==> src/rtl/demux_32bit_1to2_pipe_if.sv <==
// Bundle of the upstream port, both downstream channels and the transfer counters.
// The design plugs into the slave side, the driving environment into the master side.
interface demux_32bit_1to2_pipe_if #(
  parameter int WIDTH     = 32,
  parameter int CNT_WIDTH = 16
);
  logic [WIDTH-1:0]     inData;
  logic                 inSel;
  logic                 inValid;
  logic                 inReady;
  logic [WIDTH-1:0]     outA;
  logic                 outAValid;
  logic                 outAReady;
  logic [WIDTH-1:0]     outB;
  logic                 outBValid;
  logic                 outBReady;
  logic [CNT_WIDTH-1:0] countA;
  logic [CNT_WIDTH-1:0] countB;

  modport slave (
    input  inData, inSel, inValid, outAReady, outBReady,
    output inReady, outA, outAValid, outB, outBValid, countA, countB
  );

  modport master (
    output inData, inSel, inValid, outAReady, outBReady,
    input  inReady, outA, outAValid, outB, outBValid, countA, countB
  );
endinterface

==> src/rtl/demux_32bit_1to2_pipe.sv <==
// 1:2 registered demux with a main + skid register per channel and per-channel
// transfer counters. inSel=1 steers to channel A (lane 0), inSel=0 to channel B (lane 1).
module demux_32bit_1to2_pipe_ch #(
  parameter int WIDTH     = 32,
  parameter int CNT_WIDTH = 16
) (
  input  logic                 Clk,
  input  logic                 Reset,
  input  logic                 i_push,
  input  logic [WIDTH-1:0]     i_data,
  input  logic                 i_rdy,
  output logic [WIDTH-1:0]     o_data,
  output logic                 o_vld,
  output logic                 o_skid_full,
  output logic [CNT_WIDTH-1:0] o_cnt
);
  logic [WIDTH-1:0]     r_main, r_skid;
  logic                 r_vld, r_skid_full;
  logic [CNT_WIDTH-1:0] r_cnt;
  logic                 w_xfer;

  assign w_xfer = r_vld & i_rdy;

  always_ff @(posedge Clk) begin
    if (Reset) begin
      r_main      <= '0;
      r_skid      <= '0;
      r_vld       <= 1'b0;
      r_skid_full <= 1'b0;
      r_cnt       <= '0;
    end else begin
      if (w_xfer) r_cnt <= r_cnt + CNT_WIDTH'(1);
      if (w_xfer) begin
        // Draining: skid refills main with no bubble, otherwise a new word goes straight to main.
        if (r_skid_full) begin
          r_main      <= r_skid;
          r_skid_full <= i_push;
          if (i_push) r_skid <= i_data;
        end else if (i_push) begin
          r_main <= i_data;
        end else begin
          r_vld <= 1'b0;
        end
      end else if (i_push) begin
        if (!r_vld) begin
          r_main <= i_data;
          r_vld  <= 1'b1;
        end else begin
          r_skid      <= i_data;
          r_skid_full <= 1'b1;
        end
      end
    end
  end

  assign o_data      = r_main;
  assign o_vld       = r_vld;
  assign o_skid_full = r_skid_full;
  assign o_cnt       = r_cnt;
endmodule

module demux_32bit_1to2_pipe #(
  parameter int WIDTH     = 32,
  parameter int CNT_WIDTH = 16
) (
  input  logic                       Clk,
  input  logic                       Reset,
  demux_32bit_1to2_pipe_if.slave     bus
);
  localparam int NUM_LANES = 2;

  logic [NUM_LANES-1:0]                w_push, w_rdy, w_vld, w_skid_full;
  logic [NUM_LANES-1:0][WIDTH-1:0]     w_dout;
  logic [NUM_LANES-1:0][CNT_WIDTH-1:0] w_cnt;
  logic                                w_in_ready, w_acc;

  // Only skid flags feed inReady, so it never depends combinationally on the output readies.
  assign w_in_ready = ~|w_skid_full;
  assign w_acc      = bus.inValid & w_in_ready;
  assign w_push[0]  = w_acc &  bus.inSel;
  assign w_push[1]  = w_acc & ~bus.inSel;
  assign w_rdy[0]   = bus.outAReady;
  assign w_rdy[1]   = bus.outBReady;

  for (genvar g = 0; g < NUM_LANES; g++) begin : g_lane
    demux_32bit_1to2_pipe_ch #(.WIDTH(WIDTH), .CNT_WIDTH(CNT_WIDTH)) u_ch (
      .Clk         (Clk),
      .Reset       (Reset),
      .i_push      (w_push[g]),
      .i_data      (bus.inData),
      .i_rdy       (w_rdy[g]),
      .o_data      (w_dout[g]),
      .o_vld       (w_vld[g]),
      .o_skid_full (w_skid_full[g]),
      .o_cnt       (w_cnt[g])
    );
  end

  assign bus.inReady   = w_in_ready;
  assign bus.outA      = w_dout[0];
  assign bus.outAValid = w_vld[0];
  assign bus.countA    = w_cnt[0];
  assign bus.outB      = w_dout[1];
  assign bus.outBValid = w_vld[1];
  assign bus.countB    = w_cnt[1];
endmodule
==> src/flat_wrapper.sv <==
// flat-port wrapper written by rule: the top's interface ports become plain ports
module demux_32bit_1to2_pipe_flat 
#(
  parameter int WIDTH     = 32,
  parameter int CNT_WIDTH = 16
)
  (Clk, Reset, bus_inData, bus_inSel, bus_inValid, bus_outAReady, bus_outBReady, bus_inReady, bus_outA, bus_outAValid, bus_outB, bus_outBValid, bus_countA, bus_countB);
  demux_32bit_1to2_pipe_if #(.WIDTH(WIDTH), .CNT_WIDTH(CNT_WIDTH)) bus_i ();
  input  logic Clk;
  input  logic Reset;
  input wire logic [$bits(bus_i.inData)-1:0] bus_inData;
  input wire logic [$bits(bus_i.inSel)-1:0] bus_inSel;
  input wire logic [$bits(bus_i.inValid)-1:0] bus_inValid;
  input wire logic [$bits(bus_i.outAReady)-1:0] bus_outAReady;
  input wire logic [$bits(bus_i.outBReady)-1:0] bus_outBReady;
  output wire logic [$bits(bus_i.inReady)-1:0] bus_inReady;
  output wire logic [$bits(bus_i.outA)-1:0] bus_outA;
  output wire logic [$bits(bus_i.outAValid)-1:0] bus_outAValid;
  output wire logic [$bits(bus_i.outB)-1:0] bus_outB;
  output wire logic [$bits(bus_i.outBValid)-1:0] bus_outBValid;
  output wire logic [$bits(bus_i.countA)-1:0] bus_countA;
  output wire logic [$bits(bus_i.countB)-1:0] bus_countB;
  assign bus_i.inData = bus_inData;
  assign bus_i.inSel = bus_inSel;
  assign bus_i.inValid = bus_inValid;
  assign bus_i.outAReady = bus_outAReady;
  assign bus_i.outBReady = bus_outBReady;
  assign bus_inReady = bus_i.inReady;
  assign bus_outA = bus_i.outA;
  assign bus_outAValid = bus_i.outAValid;
  assign bus_outB = bus_i.outB;
  assign bus_outBValid = bus_i.outBValid;
  assign bus_countA = bus_i.countA;
  assign bus_countB = bus_i.countB;
  demux_32bit_1to2_pipe #(.WIDTH(WIDTH), .CNT_WIDTH(CNT_WIDTH)) u_core (.Clk(Clk), .Reset(Reset), .bus(bus_i));
endmodule
==> config.mk <==
export PLATFORM = asap7
export DESIGN_NAME = demux_32bit_1to2_pipe_flat
export DESIGN_NICKNAME = d
export VERILOG_FILES = /design/src/rtl/demux_32bit_1to2_pipe_if.sv /design/src/rtl/demux_32bit_1to2_pipe.sv /design/src/flat_wrapper.sv
export SDC_FILE = /design/constraint.sdc
export NUM_CORES = 1
export LEC_CHECK = 0
export BUFFER_PORTS_ARGS = -buffer_cell BUFx2_ASAP7_75t_R
export CORE_ASPECT_RATIO = 1.4
export CORE_MARGIN = 1
export CORE_UTILIZATION = 45
export CORNER = WC
export CTS_CLUSTER_SIZE = 28
export DETAILED_ROUTE_END_ITERATION = 12
export PLACE_DENSITY = 0.67
export SLEW_MARGIN = 20
export SYNTH_ARGS = -nofsm -noshare
export SYNTH_HDL_FRONTEND = slang
export SYNTH_SLANG_ARGS = --single-unit
==> constraint.sdc <==
# times in ps, capacitances in fF
create_clock -name Clk -period 540 [get_ports Clk]
set_input_delay 108 -clock Clk [delete_from_list [all_inputs] [get_ports Clk]]
set_output_delay 108 -clock Clk [all_outputs]
set_load 2 [all_outputs]
== After elaboration in Yosys (flattened, before gate mapping) ==
Cells that the tools add are included.

* Register bits after elaboration: 164
* Latch bits: 0
* Memory bits (writable): 0
* Bits in read-only memories: 0
* Input bits: 38
* Output and inout bits: 99
* Memories: 0

* Add/sub/neg operators: 2
* Multiply operators: 0
* Div/mod/pow operators: 0
* Magnitude comparators: 0
* Equal/unequal tests: 10
* Shifts and indexed selects: 0
* Multiplexer cells: 34
* Bitwise gates (word level): 6
* Reduce and logical (&&, ||, !) cells: 16

{| class="wikitable"
|+ Operators by type and width
! operator !! count
|-
| 32-bit 2-to-1 mux || 18
|-
| 16-bit by 1-bit adder with 16-bit output (second input constant) || 2
|-
| 1-bit 2-to-1 mux || 16
|-
| 2-bit != test (second input constant) || 8
|-
| 3-bit AND reduction || 4
|-
| 2-bit nonzero test || 6
|-
| 4-bit AND reduction || 2
|-
| 1-bit AND || 5
|-
| 2-bit by 1-bit != test with 1-bit output (second input constant) || 2
|-
| 2-bit AND reduction || 2
|-
| 2-bit OR reduction || 1
|-
| 1-bit logical NOT || 1
|-
| 1-bit inverter || 1
|}

== Depth between registers and ports, before layout ==
Gate-level depths: netlist of the first run.

* Word-level depth: 7
* Gate-level depth with buffers: 8
* Mapped depth without buffers: 4

== By module ==
From an unflattened synthesis of the first run, not the netlist that was laid out.

* Cell total of the unflattened synthesis: 958
* Area total of the unflattened synthesis: 121.612 um2

{| class="wikitable"
|+ Modules (own cells, without submodules)
! module !! instances !! cells each !! area an instance (um2) !! sequential area each (um2)
|-
| demux_32bit_1to2_pipe_ch || 2 || 477 || 60.609 || 23.911
|-
| demux_32bit_1to2_pipe || 1 || 4 || 0.394 || 0.000
|}

== Least setup slack after synthesis of the first run ==
Ideal clock, no wire load.

* Kind: register to register
* Start point: reg u_core.g_lane[0].u_ch.r_cnt[6]
* End point: reg u_core.g_lane[0].u_ch.r_cnt[11]
* Library setup time: 26.8 ps
* Data arrival time: 374.0 ps
* Data required time: 513.2 ps
* Path slack: 139.1 ps
* Cell stages (with the launch flop): 7
* Buffers on the path: 2
* Period minus slack after synthesis: 400.9 ps
* Cell sequence: DFFHQNx1 -> OR4x2 -> OR5x1 -> BUFx6f -> OAI21x1 -> OA211x2 -> BUFx6f

* Longest elaborated chain between the ends: 1

{| class="wikitable"
|+ Ends and longest elaborated chain
! item !! RTL line !! source
|-
| start, declared || demux_32bit_1to2_pipe.sv:19 || <nowiki>logic [CNT_WIDTH-1:0] r_cnt;</nowiki>
|-
| start signal, assigned || demux_32bit_1to2_pipe.sv:32 || <nowiki>if (w_xfer) r_cnt <= r_cnt + CNT_WIDTH'(1);</nowiki>
|-
| 16-bit by 1-bit adder with 16-bit output || demux_32bit_1to2_pipe.sv:32 ||
|}

No other way between the ends.
A chain may end at the register's enable or synchronous reset.

== Worst setup path after layout of the first run ==
* Start point: reg u_core.g_lane[0].u_ch.r_skid_full
* End point: out bus_inReady

* Longest elaborated chain between the ends: 2

{| class="wikitable"
|+ Ends and longest elaborated chain
! item !! RTL line !! source
|-
| start, declared || demux_32bit_1to2_pipe.sv:18 || <nowiki>logic r_vld, r_skid_full;</nowiki>
|-
| start signal, assigned || demux_32bit_1to2_pipe.sv:37 || <nowiki>r_skid_full <= i_push;</nowiki>
|-
| 2-bit OR reduction || demux_32bit_1to2_pipe.sv:78 || <nowiki>assign w_in_ready = ~|w_skid_full;</nowiki>
|-
| 1-bit logical NOT || demux_32bit_1to2_pipe.sv:78 ||
|-
| end, declared || flat_wrapper.sv:16 || <nowiki>output wire logic [$bits(bus_i.inReady)-1:0] bus_inReady;</nowiki>
|}

No other way between the ends.

==> impl_metrics.env, run 1 <==
export IMPL_status="finished clean"
export IMPL_endpoint_kind="output port"
export IMPL_grt_pass1_vias=7994
export IMPL_startpoint_type="flip-flop"
export IMPL_vias=8810
export IMPL_die_x_um=16.0
export IMPL_peakVddDrop_mv=1.55
export IMPL_hold_buffers=0
export IMPL_grt_max_degree=45
export IMPL_drtAntennaViolNets=0
export IMPL_power_leakage_nw=1840
export IMPL_cts_buffer_depth=2
export IMPL_arrival_ps=404
export IMPL_area_growth_syn_to_layout_pct=8.61
export IMPL_power_density_nw_per_um2=4830
export IMPL_clk_pin_slew_ps=25
export IMPL_yosysSeqAreaShare_pct=38.8
export IMPL_path_class="flip-flop to output port"
export IMPL_worstMarginPinSlew_ps=200
export IMPL_setup_tns_final_ps=0
export IMPL_cts_sinks=164
export IMPL_yosys_cell_types_count=36
export IMPL_cts_tree="done"
export IMPL_finalHoldViolations=0
export IMPL_post_cts_setup_buffers=0
export IMPL_yosysWarnings=1
export IMPL_drc=0
export IMPL_final_core_utilization_pct=49.4
export IMPL_maxCapViolations=0
export IMPL_start_util_pct=45.5
export IMPL_reg2regPathDepth=5
export IMPL_via_per_inst=7.29
export IMPL_hp_start="bus_inSel"
export IMPL_grt_ovfl_total=0
export IMPL_hp_class="primary input to flip-flop"
export IMPL_track_usage_pct=9.30
export IMPL_std_cell_rows=72
export IMPL_detail_route_iter0_violations=229
export IMPL_drtPass1Iterations=4
export IMPL_h_tree_depth=4
export IMPL_syn_inst=1019
export IMPL_finalCriticalPeriod_ps=512
export IMPL_diodes=0
export IMPL_timing_final_crit_share_pct=94.8
export IMPL_cts_buffers=17
export IMPL_portBuffers=136
export IMPL_cts_root_buf="BUFx4"
export IMPL_setup_viol=0
export IMPL_min_to="u_core.g_lane[1].u_ch.o_vld"
export IMPL_insertion_delay_ps=127
export IMPL_rsz0062_at_grt="false"
export IMPL_die_y_um=21.6
export IMPL_yosys_register_bits=164
export IMPL_routedWlPerCell_um=2.19
export IMPL_rr_endpoint="u_core.g_lane[1].u_ch.o_data[4]"
export IMPL_crit_required_ps=432
export IMPL_r2r_start="u_core.g_lane[1].u_ch.o_vld"
export IMPL_synth_fp_nets=1057
export IMPL_hold_path_depth=3
export IMPL_cts_resized=0
export IMPL_grt_pass1_wl_um=4160
export IMPL_die_area_um2=345
export IMPL_critPathMaxFanout=14
export IMPL_core_area_um2=271
export IMPL_place_congestion=0.538
export IMPL_syn_avg_cell_area_um2=0.121
export IMPL_drt_wl_total_um=2640
export IMPL_max_freq_ghz=1.95
export IMPL_slew_viol_final=0
export IMPL_fin_nets=1090
export IMPL_io_pins=137
export IMPL_place_hpwl_um=1840
export IMPL_rrSetupSlack_ps=75
export IMPL_fin_skew_ps=7.77
export IMPL_slew_headroom_pct=37.5
export IMPL_drive_gt1_share_pct=41.9
export IMPL_synth_area_um2=123
==> metrics by stage <==
stage          setup WS (ps)  total power, mW  std cells  hold slack [ps]  area, um^2
5_1_grt                 7.95            0.663       1209             25.1         134
2_1_floorplan            139            0.362       1019             87.1         123
3_3_place_gp            82.5            0.379       1177             91.1         128
6_report                28.1            0.647       1209             34.6         134
4_1_cts                 21.5            0.650       1209             29.3         134
3_5_place_dp            78.4            0.379       1177             93.6         128
==> flip-flops by register name (all words and copies together) (netlist names) <==
name / cells
u_core.g_lane.u_ch.o_vld: 2
u_core.g_lane.u_ch.o_data: 64
u_core.g_lane.u_ch.o_skid_full: 2
u_core.g_lane.u_ch.o_cnt: 32
u_core.g_lane.u_ch.r_skid: 64
==> report_power, final <==
part / switching, mW / internal (mW)
Clock: 0.106 / 0.172
Sequential: 0.00544 / 0.296
Combinational: 0.0363 / 0.0298
Total: 0.148 / 0.497
==> layout make-up <==
cell class              instances  area (um^2)
inverters                     172         7.63
flip-flops and latches        164         47.9
clock buffers                  30         5.74
clock inverters                 2        0.190
repair buffers                169         12.9
fillers                      1436          137
well taps                     144         4.20
multi-input cells             528         55.2
==> metal layers <==
| layer | vias to the layer above | routed length (um) | global-route usage [%] |
|---|---|---|---|
| M1 | 3478 | - | - |
| M2 | 4764 | 1050 | 21.5 |
| M3 | 491 | 1290 | 18.4 |
| M4 | 77 | 222 | 2.49 |
| M5 | 0 | 83 | 2.98 |
| M6 | 0 | 0 | 0 |
| M7 | - | 0 | 0 |
==> how the worst max path moves through the flow <==
| stage | startpoint | cells past startpoint | slack, ps | endpoint |
|---|---|---|---|---|
| floorplan | u_core.g_lane[0].u_ch.o_cnt[6] | 6 | 139 | u_core.g_lane[0].u_ch.o_cnt[11] |
| global placement | u_core.g_lane[1].u_ch.o_vld | 5 | 83 | u_core.g_lane[1].u_ch.o_data[26] |
| detailed placement | u_core.g_lane[1].u_ch.o_vld | 5 | 78 | u_core.g_lane[1].u_ch.o_data[27] |
| CTS | u_core.g_lane[0].u_ch.o_skid_full | 3 | 22 | bus_inReady |
| global route | u_core.g_lane[0].u_ch.o_skid_full | 3 | 8 | bus_inReady |
| finish | u_core.g_lane[0].u_ch.o_skid_full | 3 | 28 | bus_inReady |
==> cells in the mapped netlist <==
cell / count / area share [%]
AND2x2: 10 / 0.71
AND3x1: 15 / 1.1
AND3x2: 3 / 0.25
AND4x1: 2 / 0.17
AND5x1: 6 / 0.57
AND5x2: 1 / 0.24
AO21x1: 45 / 3.2
AO221x1: 1 / 0.12
AO31x2: 3 / 0.57
AOI21x1: 1 / 0.095
AOI221x1: 2 / 0.33
BUFx2: 109 / 6.4
BUFx3: 33 / 2.3
BUFx4f: 5 / 0.47
BUFx6f: 8 / 0.95
DFFHQNx1: 164 / 39
INVx1: 170 / 6.0
INVx2: 1 / 0.047
INVx3: 1 / 0.059
NAND2x1: 66 / 4.7
NAND3x2: 1 / 0.24
NOR2x1: 47 / 3.3
NOR3x1: 2 / 0.26
OA211x2: 164 / 16
OA21x2: 39 / 3.2
OA22x2: 2 / 0.24
OA31x2: 1 / 0.18
OAI21x1: 7 / 0.66
OR2x2: 6 / 0.43
OR2x4: 2 / 0.19
OR3x1: 14 / 0.99
OR4x1: 77 / 6.4
OR4x2: 2 / 0.19
OR5x1: 5 / 0.47
XNOR2x1: 1 / 0.14
XNOR2x2: 3 / 0.39
==> cell families (layout without fill, tap and decap cells) <==
family,Yosys count,after routing,share of synthesized area [%]
simple gates,259,259,20.2
compound gates,265,265,24.1
flops,164,164,38.8
xor+xnor,4,4,0.532
buf+inv,327,373,16.4
==> critical path, stage by stage, from the launching register on <==
cell and delay [ps]:
DFFHQNx2 121, BUFx2 73, AND2x2 46, BUFx2 35
==> placed cells by master, fill, tap and decap left out, types with 5 or more instances in the layout <==
master	instances
OR4x1	77
AND5x1	6
OA21x2	39
AND2x2	10
AND3x1	15
BUFx3	5
OR5x1	5
OAI21x1	7
BUFx2	159
INVx1	168
BUFx6f	7
OR3x1	14
DFFHQNx1	160
BUFx10	20
NOR2x1	47
NAND2x1	66
AO21x1	45
OA211x2	164
OR2x2	6
Note: power is estimated with default switching activity, not from simulation.
==> run 2: changes to the inputs <==
--- a/config.mk
+++ b/config.mk
@@ -12,7 +12,7 @@
 export CORNER = WC
 export CTS_CLUSTER_SIZE = 28
 export DETAILED_ROUTE_END_ITERATION = 12
-export PLACE_DENSITY = 0.67
+export PLACE_DENSITY = 0.69
 export SLEW_MARGIN = 20
 export SYNTH_ARGS = -nofsm -noshare
 export SYNTH_HDL_FRONTEND = slang
==> constraint.sdc (replaced) <==
# times in ps, capacitances in fF
create_clock -name Clk -period 422 [get_ports Clk]
set_input_delay 84.4 -clock Clk [delete_from_list [all_inputs] [get_ports Clk]]
set_output_delay 84.4 -clock Clk [all_outputs]
set_load 2 [all_outputs]
==> run 2 against run 1 <==
Net effect:
- total power increased by 22%
- global-route usage increased by 0.091 points
- register-to-register slack got worse by 65 ps
- wire length increased by 1.7%
- sequential share of layout area decreased by 0.93 points
- cell count increased by 2.8%
- sequential power increased by 27%
- sequential cell count unchanged
- core utilization increased by 1.3 points
- via count increased by 2.8%
- critical path depth increased by 2
- critical path type is now flip-flop to flip-flop
- critical endpoint is now u_core.g_lane[1].u_ch.o_data[2]
- highest routed layer unchanged
==> impl_metrics.env, run 2 (synthesized netlist as in run 1, its figures left out) <==
export IMPL_die_area_um2=345
export IMPL_cpMostUsedCell="BUFx2"
export IMPL_hp_class="primary input to flip-flop"
export IMPL_cts_buffer_depth=2
export IMPL_grt_ovfl_total=0
export IMPL_startpoint_type="flip-flop"
export IMPL_cts_sinks=164
export IMPL_maxCapViolations=0
export IMPL_cts_root_buf="BUFx4"
export IMPL_drive_gt1_share_pct=43.9
export IMPL_setup_tns_final_ps=0
export IMPL_fillers=1438
export IMPL_arrival_ps=532
export IMPL_core_area_um2=271
export IMPL_track_usage_pct=9.39
export IMPL_drc=0
export IMPL_path_class="flip-flop to flip-flop"
export IMPL_area_growth_syn_to_layout_pct=11.5
export IMPL_place_area_um2=129
export IMPL_worstMarginPinSlew_ps=140
export IMPL_finalPower_mw=0.787
export IMPL_routedWlPerCell_um=2.16
export IMPL_grt_max_degree=39
export IMPL_critPathMaxFanout=24
export IMPL_endpoint_kind="flip-flop"
export IMPL_clk_pin_slew_ps=27
export IMPL_timing_final_crit_share_pct=97.7
export IMPL_crit_required_ps=542
export IMPL_setup_viol=0
export IMPL_crit_chain="BUFx2, BUFx2, OR4x1, OA211x2, AO21x1"
export IMPL_stdcell_area_um2=137
export IMPL_grt_pass1_wl_um=4210
export IMPL_pre_cts_slack_ps=25.4
export IMPL_final_cells=1243
export IMPL_cts_tree="done"
export IMPL_io_pins=137
export IMPL_power_density_nw_per_um2=5730
export IMPL_cts_buffers=17
export IMPL_via_per_inst=7.28
export IMPL_setup_ws_ps=9.71
export IMPL_fin_nets=1124
export IMPL_rrSetupSlack_ps=10
export IMPL_finalHoldViolations=0
export IMPL_mostFrequentLayoutCells="BUFx2 (174), INVx1 (166), OA211x2 (164)"
export IMPL_die_x_um=16.0
export IMPL_rsz0062_at_grt="false"
export IMPL_place_hpwl_um=1830
export IMPL_die_y_um=21.6
export IMPL_peakVddDrop_mv=2.30
export IMPL_final_common_cell="BUFx2"
export IMPL_fin_skew_ps=9.16
export IMPL_wl_m4_um=247
export IMPL_hold_ws_ps=11.2
export IMPL_std_cell_rows=72
export IMPL_grt_pass1_vias=8185
export IMPL_crit_slowest_cell="DFFHQNx2"
export IMPL_slew_viol_final=0
export IMPL_wl_m2_um=1050
export IMPL_hold_buffers=0
export IMPL_place_inst=1192
export IMPL_slew_headroom_pct=56.2
export IMPL_h_tree_depth=4
export IMPL_dr_wl_m3_um=1320
export IMPL_final_core_utilization_pct=50.7
export IMPL_max_freq_ghz=2.43
export IMPL_drtPass1Iterations=4
export IMPL_status="finished clean"
export IMPL_detail_route_iter0_violations=232
export IMPL_drt_wl_total_um=2690
export IMPL_insertion_delay_ps=128
export IMPL_slowest_delay_ps=119
export IMPL_start_util_pct=45.5
export IMPL_diodes=0
export IMPL_place_congestion=0.539
export IMPL_vias=9055
export IMPL_power_leakage_nw=1910
export IMPL_drtAntennaViolNets=0
export IMPL_portBuffers=136
export IMPL_finalCriticalPeriod_ps=412
## run 2: cell types whose count changed in the layout (fill, tap and decap cells not counted), moves of 3 or more
cell and change:
INVx5 +5, BUFx10 -3, BUFx2 +15, CKINVDCx5p33 +3, BUFx3 +4, BUFx6f +7
## run 2: routing by layer
metal	up-vias	part of all wire, %	GRT usage [%]
M1	3551	-	-
M2	4908	39	21.4
M3	522	49	19.1
M4	74	9.2	2.75
M5	0	2.6	2.48
M6	0	0	0
M7	-	0	0
## run 2: worst max-delay path: cells and delay by family (launching register included)
family	cells	cell delay, ps
buf+inv	2	121
compound gates	2	88
simple gates	1	72
flops	1	119
## run 2: cell type report
type	count	area, um^2	share of cell area, %
Sequential cell	164	47.9	34.8
Tap cell	144	4.20	3.06
Clock inverter	13	2.25	1.63
Timing Repair Buffer	202	16.3	11.9
Multi-Input combinational cell	529	55.5	40.4
Clock buffer	19	3.60	2.62
Inverter	172	7.65	5.57
## run 2: timing repair
item / in CTS / in global routing
pin swaps: 1 / 3
cloned: 2 / 1
resized for setup: 12 / 7
setup endpoints to repair: 4 / 45
hold endpoints to repair: 0 / 0
setup buffers: 4 / 12
## run 2: power by group
group | internal (mW) | switching [mW]
Combinational | 0.0413 | 0.0480
Clock | 0.154 | 0.157
Sequential | 0.378 | 0.00614
## run 2: final timing paths
| kind | from | end | cells after the start |
|---|---|---|---|
| worst max-delay path | u_core.g_lane[1].u_ch.o_skid_full | u_core.g_lane[1].u_ch.o_data[2] | 5 |
| worst max register to register | u_core.g_lane[1].u_ch.o_skid_full | u_core.g_lane[1].u_ch.o_data[2] | 5 |
| worst min-delay path | bus_inSel | u_core.g_lane[1].u_ch.o_vld | 3 |
| worst min register to register | u_core.g_lane[1].u_ch.o_cnt[13] | u_core.g_lane[1].u_ch.o_cnt[13] | 1 |
==> run 3: changes to the inputs <==
--- a/config.mk
+++ b/config.mk
@@ -10,6 +10,7 @@
 export CORE_MARGIN = 1
 export CORE_UTILIZATION = 45
 export CORNER = WC
+export CTS_BUF_LIST = BUFx8_ASAP7_75t_R
 export CTS_CLUSTER_SIZE = 28
 export DETAILED_ROUTE_END_ITERATION = 12
 export PLACE_DENSITY = 0.69
==> run 3 against run 2 <==
Net effect:
- sequential share of layout area grew 0.56 points
- design area shrank 1.6%
- via count shrank 1.0%
- largest cell class unchanged
- clock power shrank 7.7%
- global-route usage shrank 0.16 points
- first-iteration DRC count shrank 3.4%
- cell count shrank 1.4%
- critical path depth shrank 2
- die area is the same
- worst setup slack gained 4.2 ps
==> impl_metrics.env, run 3 (synthesized netlist as in run 1, its figures left out) <==
export IMPL_die_area_um2=345
export IMPL_path_depth=3
export IMPL_routedWlPerCell_um=2.15
export IMPL_status="finished clean"
export IMPL_cp_endpoint="bus_inReady"
export IMPL_cp_num_buf_inv=2
export IMPL_crit_slowest_cell="DFFHQNx2"
export IMPL_drive_gt1_share_pct=42.8
export IMPL_setup_tns_final_ps=0
export IMPL_cts_buffer_depth=2
export IMPL_cts_tree="done"
export IMPL_finalHoldViolations=0
export IMPL_maxCapViolations=0
export IMPL_place_hpwl_um=1830
export IMPL_start_util_pct=45.5
export IMPL_finalCriticalPeriod_ps=408
export IMPL_hp_class="primary input to flip-flop"
export IMPL_insertion_delay_ps=94
export IMPL_drtPass1Iterations=6
export IMPL_cp_top_family="flip-flops"
export IMPL_power_density_nw_per_um2=5610
export IMPL_r2r_start="u_core.g_lane[0].u_ch.o_skid_full"
export IMPL_place_congestion=0.539
export IMPL_slew_headroom_pct=56.3
export IMPL_hp_start="bus_inData[3]"
export IMPL_stdcell_area_um2=135
export IMPL_slowest_delay_ps=96
export IMPL_grt_ovfl_total=0
export IMPL_path_class="flip-flop to output port"
export IMPL_core_area_um2=271
export IMPL_cp_startpoint="u_core.g_lane[0].u_ch.o_skid_full"
export IMPL_drt_wl_total_um=2640
export IMPL_fin_nets=1106
export IMPL_grt_pass1_vias=8109
export IMPL_startpoint_type="flip-flop"
export IMPL_portBuffers=136
export IMPL_rsz0062_at_grt="false"
export IMPL_track_usage_pct=9.24
export IMPL_rrSetupSlack_ps=17
export IMPL_cts_sinks=164
export IMPL_crit_required_ps=338
export IMPL_area_growth_syn_to_layout_pct=9.75
export IMPL_fin_skew_ps=7.21
export IMPL_die_y_um=21.6
export IMPL_rr_endpoint="u_core.g_lane[0].u_ch.o_data[6]"
export IMPL_cts_buffers=17
export IMPL_via_per_inst=7.32
export IMPL_mostFrequentLayoutCells="INVx1 (167), OA211x2 (164), BUFx2 (164)"
export IMPL_io_pins=137
export IMPL_diodes=0
export IMPL_h_tree_depth=4
export IMPL_power_leakage_nw=1850
export IMPL_max_freq_ghz=2.45
export IMPL_final_common_cell="INVx1"
export IMPL_critPathMaxFanout=15
export IMPL_final_core_utilization_pct=49.9
export IMPL_setup_viol=0
export IMPL_crit_chain="BUFx3, AND2x2, BUFx2"
export IMPL_worstMarginPinSlew_ps=140
export IMPL_drtAntennaViolNets=0
export IMPL_peakVddDrop_mv=2.11
export IMPL_reg2regPathDepth=7
export IMPL_detail_route_iter0_violations=224
export IMPL_grt_max_degree=40
export IMPL_endpoint_kind="output port"
export IMPL_std_cell_rows=72
export IMPL_grt_pass1_wl_um=4150
export IMPL_clk_pin_slew_ps=30
export IMPL_timing_final_crit_share_pct=96.7
export IMPL_die_x_um=16.0
export IMPL_place_area_um2=129
export IMPL_drc=0
export IMPL_cts_root_buf="BUFx8"
export IMPL_vias=8961
export IMPL_arrival_ps=324
export IMPL_slew_viol_final=0
[run 3: cell types whose count changed in the layout (fill, tap and decap cells not counted), sizes merged]
| cell | previous run | this run |
|---|---|---|
| OR5 | 6 | 5 |
| BUF | 221 | 204 |
[run 3: worst min path at each step]
| stage | endpoint | slack, ps | depth (start not counted) |
|---|---|---|---|
| 2_1_floorplan | u_core.g_lane[1].u_ch.o_cnt[13] | 87 | 1 |
| 3_3_place_gp | u_core.g_lane[1].u_ch.o_cnt[13] | 93 | 1 |
| 3_5_place_dp | u_core.g_lane[1].u_ch.o_cnt[13] | 94 | 1 |
| 4_1_cts | u_core.g_lane[1].u_ch.r_skid[3] | 39 | 2 |
| 5_1_grt | u_core.g_lane[1].u_ch.r_skid[3] | 36 | 2 |
| 6_report | u_core.g_lane[1].u_ch.r_skid[3] | 44 | 2 |
[run 3: repair_timing]
item,CTS,global route
setup endpoints to repair,1,1
hold buffers,0,0
setup buffers,1,0
resized for setup,1,2
[run 3: layout make-up]
class | instances | area [um^2]
clock buffers | 19 | 3.32
clock inverters | 13 | 2.25
fillers | 1446 | 136
inverters | 172 | 7.64
multi-input cells | 528 | 55.2
flip-flops and latches | 164 | 47.9
well taps | 144 | 4.20
repair buffers | 185 | 14.7
[run 3: where the power goes]
| part | total [mW] | switching (mW) | leakage (nW) | internal [mW] |
|---|---|---|---|---|
| Clock | 0.287 | 0.151 | 87.0 | 0.136 |
| Sequential | 0.384 | 0.00623 | 424 | 0.378 |
| Combinational | 0.0875 | 0.0470 | 1340 | 0.0392 |
| Total | 0.759 | 0.204 | 1850 | 0.553 |
[run 3: per-layer routing]
| layer | GRT usage, % | up-vias | wire (um) | part of all wire, % |
|---|---|---|---|---|
| M3 | 18.6 | 500 | 1310 | 50 |
| M2 | 21.1 | 4879 | 1030 | 39 |
| M7 | 0 | - | 0 | 0 |
| M1 | - | 3511 | - | - |
| M6 | 0 | 0 | 0 | 0 |
| M5 | 2.37 | 0 | 69 | 2.6 |
| M4 | 2.88 | 71 | 229 | 8.7 |
[run 3: metrics by stage]
| stage | instances | power, mW | setup slack, ps | hold slack (ps) |
|---|---|---|---|---|
| CTS | 1225 | 0.763 | 2.93 | 39.4 |
| finish | 1225 | 0.759 | 13.9 | 44.0 |
| floorplan | 1019 | 0.463 | 21.1 | 87.1 |
| detailed placement | 1192 | 0.485 | 25.4 | 94.4 |
| global route | 1225 | 0.780 | 0.139 | 36.5 |
| global placement | 1192 | 0.485 | 28.7 | 93.0 |
